$ cat config.mk
export PLATFORM = asap7
export DESIGN_NAME = shifter
export DESIGN_NICKNAME = d
export VERILOG_FILES = /design/src/rtl/shifter.sv
export SDC_FILE = /design/constraint.sdc
export NUM_CORES = 1
export LEC_CHECK = 0
export BUFFER_PORTS_ARGS = -buffer_cell BUFx2_ASAP7_75t_R
export CAP_MARGIN = 0
export CORE_AREA = 0.5 0.5 4.6 4.8
export CORNER = BC
export DETAILED_ROUTE_END_ITERATION = 16
export DIE_AREA = 0 0 5.1 5.3
export GPL_TIMING_DRIVEN = 0
export PLACE_DENSITY_LB_ADDON = 0.15
export SYNTH_ARGS = -nofsm -noshare
export SYNTH_HDL_FRONTEND = slang
export SYNTH_SLANG_ARGS = --single-unit
$ cat constraint.sdc
# times in ps, capacitances in fF
create_clock -name vclk -period 80
set_input_delay 8 -clock vclk [all_inputs]
set_output_delay 8 -clock vclk [all_outputs]
set_load 2 [all_outputs]
$ cat src/rtl/shifter.sv
// Partial-product aligner: places an 8-bit product at bit offset 0, 4 or 8 of a 16-bit word.
// Define SHIFTER_OUT_REG_EN to add a 16-bit output register (one cycle latency, async clear).
module shifter (
    input  logic        clk,
    input  logic        reset_a,
    input  logic [7:0]  inp,
    input  logic [1:0]  shift_cntrl,
    output logic [15:0] shift_out
);

    logic [15:0] shift_d;

    always_comb begin
        shift_d = {8'h00, inp};
        case (shift_cntrl)
            2'b01:   shift_d = {4'h0, inp, 4'h0};
            2'b10:   shift_d = {inp, 8'h00};
            // 2'b11 is reserved and aliases to no shift, as does any unknown code.
            default: shift_d = {8'h00, inp};
        endcase
    end

`ifdef SHIFTER_OUT_REG_EN
    logic [15:0] shift_q;

    always_ff @(posedge clk or posedge reset_a) begin
        if (reset_a) begin
            shift_q <= 16'h0000;
        end else begin
            shift_q <= shift_d;
        end
    end

    assign shift_out = shift_q;
`else
    // Clock and reset are kept on the port list so both builds are pin-compatible.
    logic unused_clk_rst;
    assign unused_clk_rst = &{1'b0, clk, reset_a};

    assign shift_out = shift_d;
`endif

endmodule

After elaboration in Yosys (flattened, before gate mapping)
Index checks and enable logic that the tools add are counted.
{ "op_classes": {"n_eq_ne": 2, "muxes": 1} }
{ "ops": {"columns": ["operator", "count"], "rows": [
  ["$pmux 16 s2", 1],
  ["$eq 2x1->1 const B", 1],
  ["$eq 2x2->1 const B", 1]
]} }
{ "word_totals": {"register_bits": 0, "input_bits": 12, "out_inout_bits": 16, "word_cells": 3} }

Longest topological paths before layout
Gate-level depths: netlist of run 1.
{ "logic_depth": {"depth_word": 2, "ltp_mapped": 4, "ltp_nobuf": 3} }

Worst setup path after synthesis of run 1
No wires, ideal clock.
{ "synth_path": {"path_kind": "in2out", "startpoint": "in shift_cntrl[1]", "endpoint": "out shift_out[0]", "arrival_time_ps": 69.3, "required_time_ps": 72.0, "path_slack_ps": 2.7, "stages": 3, "n_path_buf": 1, "cell_sequence": "BUFx3 > XNOR2x2 > AND2x2"} }
{ "synth_between": {"elab_chain_cells": 2, "word_cells_on_any_way": 3, "cone_classes": "eq/ne (2); mux (1)"} }
{ "synth_rtl": {"columns": ["element", "line", "source"], "rows": [
  ["from (decl)", "7", "input logic [1:0] shift_cntrl,"],
  ["$eq 2x2->1 / $eq 2x1->1 (equally long branches)", "15", "case (shift_cntrl)"],
  ["$pmux 16 s2 *", "15", null],
  ["to (decl)", "8", "output logic [15:0] shift_out"]
]} }
Every way passes the cells marked *; elsewhere a longest branch is shown, timed or not.

Final worst setup path of run 1
{ "layout_path": {"startpoint": "in shift_cntrl[0]", "endpoint": "out shift_out[4]"} }
The elaborated chain is that of the path after synthesis.

==> impl_results.md, run 1 <==
* PD cells at 18600 nW/um2
* Area of the multi-input gates at 3.12 um2
* Die X-Extent at 5.10 um
* Layout Cell Area excl Fill at 7.54 um2
* Setup WS post-layout at -18.3 ps
* Rel. slew slack at 92.9%
* Register area at 0 um2
* Boundary pin count at 28
* Post-synthesis sequential area ratio at 0%
* Initial core utilization at 20.6%
* GP Congestion at 0.472
* Post-synth top area cell: AO21x1
* Total number of vias at 493
* Yosys cell types at 8
* GR Util M2 at 11.4%
* Antenna cell count at 0
* CP Class: input port to output port
* Vias in the first global route at 445
* Syn avg cell area at 0.0890 um2
* Fmax at 10.2 GHz
* CORE AREA at 16.4 um2
* Tmin final at 98.3 ps
* Post-Syn Nets at 50
* Die height at 5.30 um
* Crit path required time at 72 ps
* GR Util M4 at 1.06%
* Endpoints failing hold at 0
* Post-DP Area at 6.15 um2
* Total of max-cap violations at 0
* Logic pwr share at 100.0%
* Sequential share of power at 0%
* DRT Wirelength at 104 um
* DR vias/cell at 5.03
* Worst EP arrival at 90 ps
* Beginning of the critical path: shift_cntrl[0]
* PortBufs at 26
* Largest net degree at the start of global routing at 10
* CP Max Fanout at 6
* GRT Max-Usage Layer: M2
* Syn. warnings at 1
* Final nets at 82
* Grt ovf at 0
* Row count at 15
* Post-synth top area share at 31.0%
* Final Cycle Share at 123%
* Area Overhead vs Synth at 123%
* Pre-Repair DR Iteration Count at 1
* Clock buf count at 0
* CP endpoint: shift_out[4]
* Status: finished, violations left
* Die Area at 27.0 um2
* Stages on worst setup path at 6
* Layout cell share with drive strength beyond 1 at 66.2%
* Final Slew Violations at 0
* Largest stage delay, worst path at 16 ps
* CP top delay family: buffers and inverters
* Routing usage on M3 at 9.67%
* Final setup fails at 14
* Filler Cell Count at 106
* Worst-Margin Slew at 22.7 ps
* DRT antenna net count at 0
* Violated checks: negative setup slack
* DRC errors left at 0
* Crit path cell chain: BUFx12f > BUFx12f > AND2x4 > AO21x1 > OA21x2 > BUFx3
* Drt wl/cell at 1.06 um
* DRT iter0 DRCs at 0
* Switch share at 38.6%
* Most frequent CP cell: BUFx12f
* Startpoint types: input port
* Largest cells by area after synthesis: AO21x1 (31%), AND3x1 (28%), AND2x2 (23%), XNOR2x2 (4.7%), BUFx6f (4.3%)
* Peak supply drop at 0.00319 V
* Syn Inst Count at 38
* GRT Total Usage at 4.81%
* Clock power share at 0%
* Int Power at 0.0000859 W
* Total Power at 0.000140 W
* Class of the worst hold path: input port to output port
* Syn Std Cell Area at 3.38 um2
* Leakage at 5.37 nW
* CP Capture Type: output port
* Crit-path slowest cell: OA21x2
* RSZ-0062 raised after global routing: true
* NetSw at 0.0000541 W
* WP buf/inv at 3
* Hold_ws at 52.4 ps
* FF+latch count at 0
* Pre-CTS setup slack at -32.4 ps
* First-pass GRT wire length at 167 um
## what timing repair did
item                                    4_1_cts  5_1_grt
endpoints found under the setup margin       16       15
hold buffers                                  0        0
cloned                                        1        0
setup buffers                                 3        0
resized for setup                            26        2
pin swaps                                     6        6
## cell usage in the layout, fill, tap and decap left out
| cell type | netlist | layout |
|---|---|---|
| AND2x2 | 9 | 8 |
| AND2x4 | 0 | 1 |
| AND3x1 | 11 | 11 |
| AO21x1 | 12 | 12 |
| BUFx12f | 0 | 4 |
| BUFx2 | 0 | 13 |
| BUFx3 | 1 | 13 |
| BUFx6f | 1 | 2 |
| INVx2 | 0 | 2 |
| OA21x2 | 1 | 1 |
| XNOR2x2 | 1 | 1 |
## how the worst min path moves through the flow
stage | start | to | slack, ps | cells past startpoint
2_1_floorplan | inp[4] | shift_out[12] | 29 | 1
3_3_place_gp | inp[2] | shift_out[10] | 54 | 3
3_5_place_dp | inp[2] | shift_out[10] | 54 | 3
4_1_cts | inp[2] | shift_out[10] | 52 | 3
5_1_grt | inp[2] | shift_out[10] | 54 | 3
6_report | inp[2] | shift_out[10] | 52 | 3
## stage by stage
step           cells  TNS (ps)  utilization [%]
2_1_floorplan     38         0                -
3_3_place_gp      94      -413             37.5
3_5_place_dp      94      -406             37.5
4_1_cts           98      -174             45.2
5_1_grt           98      -209             46.0
6_report          98      -182             46.0
## routing by layer
layer  up-vias  routed length (um)
M7           -                   0
M6           0                   0
M4          15                  11
M2         236                  38
M1         194                   -
M5           0                   5
M3          48                  49
## synth_stat cells, drive strengths merged
master / count
INV: 2
BUF: 2
AO21: 12
XNOR2: 1
OA21: 1
AND3: 11
AND2: 9
## area by class of cell
class / count / area share [%]
buffer: 2 / 6.96
inverter: 2 / 1.55
tap: 30 / 11.6
timing repair buffer: 30 / 38.5
multi-input combinational: 34 / 41.4
## power by group through the flow
stage / Sequential [W] / Clock [W] / Combinational (W)
CTS: 0 / 0 / 0.000137
detailed placement: 0 / 0 / 0.000110
global placement: 0 / 0 / 0.000110
global route: 0 / 0 / 0.000145
floorplan: 0 / 0 / 0.0000658
finish: 0 / 0 / 0.000140
## cells by family (layout without fill, tap and decap cells)
group           after synthesis  in the layout  synth area share (%)
buf+inv                       4             34                  9.48
simple gates                 20             20                  51.7
xor+xnor                      1              1                  4.74
compound gates               13             13                  34.1
(Power assumes the default switching activity.)
==> run 2, diff against run 1 <==
- REMOVE_ABC_BUFFERS: not set -> 1
==> impl_results.md, run 2 (synthesis gave the netlist of run 1 again) <==
* Final Cycle Share at 108% (-14 points)
* Die Area at 27.0 um2 (unchanged)
* Largest net degree at the start of global routing at 10 (unchanged)
* RSZ-0062 raised after global routing: true
* Setup WS post-layout at -6.73 ps (+11.5 ps)
* Finished Layout Cells at 95 (-3.1%)
* Hold-fix buffers, CTS at 0 (unchanged)
* Total of max-cap violations at 0 (unchanged)
* DRT iter0 DRCs at 3 (+3)
* Startpoint types: input port
* Final setup fails at 12 (-2)
* Leakage at 5.10 nW (-5.1%)
* Clock buf count at 0 (unchanged)
* Placed cell count at 92 (-2.1%)
* DR WL M4 at 11 um (unchanged)
* Initial core utilization at 20.6% (unchanged)
* CP Capture Type: output port
* WHS Endpoint: shift_out[9]
* Pre-Repair DR Iteration Count at 2 (+1)
* PortBufs at 26 (unchanged)
* FF+latch count at 0 (unchanged)
* Crit path cell chain: BUFx12f > AND2x4 > AO21x1 > OA21x2 > BUFx3
* Row count at 15 (unchanged)
* Antenna cell count at 0 (unchanged)
* Peak supply drop at 0.00312 V (-2.2%)
* Boundary pin count at 28 (unchanged)
* Die height at 5.30 um (unchanged)
* Layout Cell Area excl Fill at 7.17 um2 (-4.8%)
* CP top delay family: compound AO/OA/AOI/OAI gates
* Worst EP arrival at 79 ps (-12 ps)
* Rel. slew slack at 95.2% (+2.3 points)
* Violated checks: negative setup slack
* Crit path required time at 72 ps (about the same)
* Hold Crit Depth at 3 (unchanged)
* Drt wl/cell at 1.07 um (+1.2%)
* Pre-CTS setup slack at -44.9 ps (-12.6 ps)
* DP HPWL at 77.2 um
* Endpoints failing hold at 0 (unchanged)
* Worst-Margin Slew at 15.3 ps (-7.43 ps)
* Commonest non-fill, non-tap cells in the layout: AO21x1 (12), BUFx2 (12), AND3x1 (11), BUFx3 (11), AND2x2 (5)
* DRT antenna net count at 0 (unchanged)
* GP Congestion at 0.472 (unchanged)
* Class of the worst hold path: input port to output port
* Post-DP Area at 5.92 um2 (-3.8%)
* Fmax at 11.5 GHz (+13%)
* DRT Wirelength at 102 um (-1.9%)
* Final core utilization at 43.7% (-2.2 points)
* Area Overhead vs Synth at 112%
* CORE AREA at 16.4 um2 (unchanged)
* Largest stage delay, worst path at 16 ps (about the same)
* Grt ovf at 0 (unchanged)
* GRT Total Usage at 4.66% (-0.15 points)
* Final Slew Violations at 0 (unchanged)
* Layout cell share with drive strength beyond 1 at 64.6% (-1.6 points)
* CP Class: input port to output port
* Wire length on M3 at 50 um (+2.0%)
* DR vias/cell at 4.65 (-7.5%)
* First-pass GRT wire length at 161 um (-3.6%)
* Register area at 0 um2 (unchanged)
* Total number of vias at 442 (-10%)
* Hold_sp: inp[1]
* Filler Cell Count at 96 (-9.4%)
* M2 WL at 36 um (-5.3%)
* Die X-Extent at 5.10 um (unchanged)
* Status: finished, violations left
* Tmin final at 86.7 ps (-11.5 ps)
* PD cells at 18400 nW/um2 (-0.82%)
* Crit-path slowest cell: OA21x2
* WP buf/inv at 2 (-1)
* Final nets at 79 (-3.7%)
* DRC errors left at 0 (unchanged)
* Vias in the first global route at 438 (-1.6%)
* CP Max Fanout at 7 (+1)
[run 2: cell types whose count changed in the layout (fill, tap and decap cells not counted), moves of 2 or more]
cell,before,now
AND2x2,8,5
AND2x4,1,4
BUFx12f,4,2
BUFx3,13,11
BUFx4f,0,2
INVx2,2,0
[run 2: cell type report]
cell class / instances / area, um2 / area share (%)
inverters: 2 / 0.160 / 2.24
multi-input cells: 34 / 3.30 / 45.9
well taps: 30 / 0.875 / 12.2
repair buffers: 29 / 2.84 / 39.6
[run 2: worst max path at each step]
stage	end	startpoint	slack, ps	cells after the start
after global routing	shift_out[5]	shift_cntrl[0]	-9	5
after floorplan	shift_out[10]	shift_cntrl[0]	7	3
after CTS	shift_out[0]	shift_cntrl[0]	-6	4
after global placement	shift_out[8]	shift_cntrl[0]	-46	5
after detailed placement	shift_out[8]	shift_cntrl[0]	-45	5
final	shift_out[4]	shift_cntrl[0]	-7	5
[run 2: through the flow]
stage / setup TNS (ps) / total power (W) / hold slack, ps
3_5_place_dp: -528 / 0.000105 / 53.7
6_report: -63.7 / 0.000132 / 52.2
2_1_floorplan: 0 / 0.0000574 / 27.9
5_1_grt: -98.1 / 0.000137 / 53.0
3_3_place_gp: -548 / 0.000106 / 53.7
4_1_cts: -56.0 / 0.000131 / 52.2
[run 2: routing by layer]
metal	global-route usage [%]	part of all wire, %	up-vias
M1	-	-	188
M2	9.47	35	211
M3	10.6	49	30
M4	1.24	11	13
M5	0.832	3.9	0
M6	0	0	0
M7	0	0	-
[run 2: power by group]
part / leakage (nW) / total [W] / internal, W / switching (W)
sequential: 0 / 0 / 0 / 0
combinational: 5.10 / 0.000132 / 0.0000793 / 0.0000527
clock: 0 / 0 / 0 / 0
[run 2: timing repair]
action                                  4_1_cts  5_1_grt
pin swaps                                     9        7
resized for setup                            29        2
setup buffers                                 2        0
cloned                                        1        0
endpoints found under the setup margin       16       12
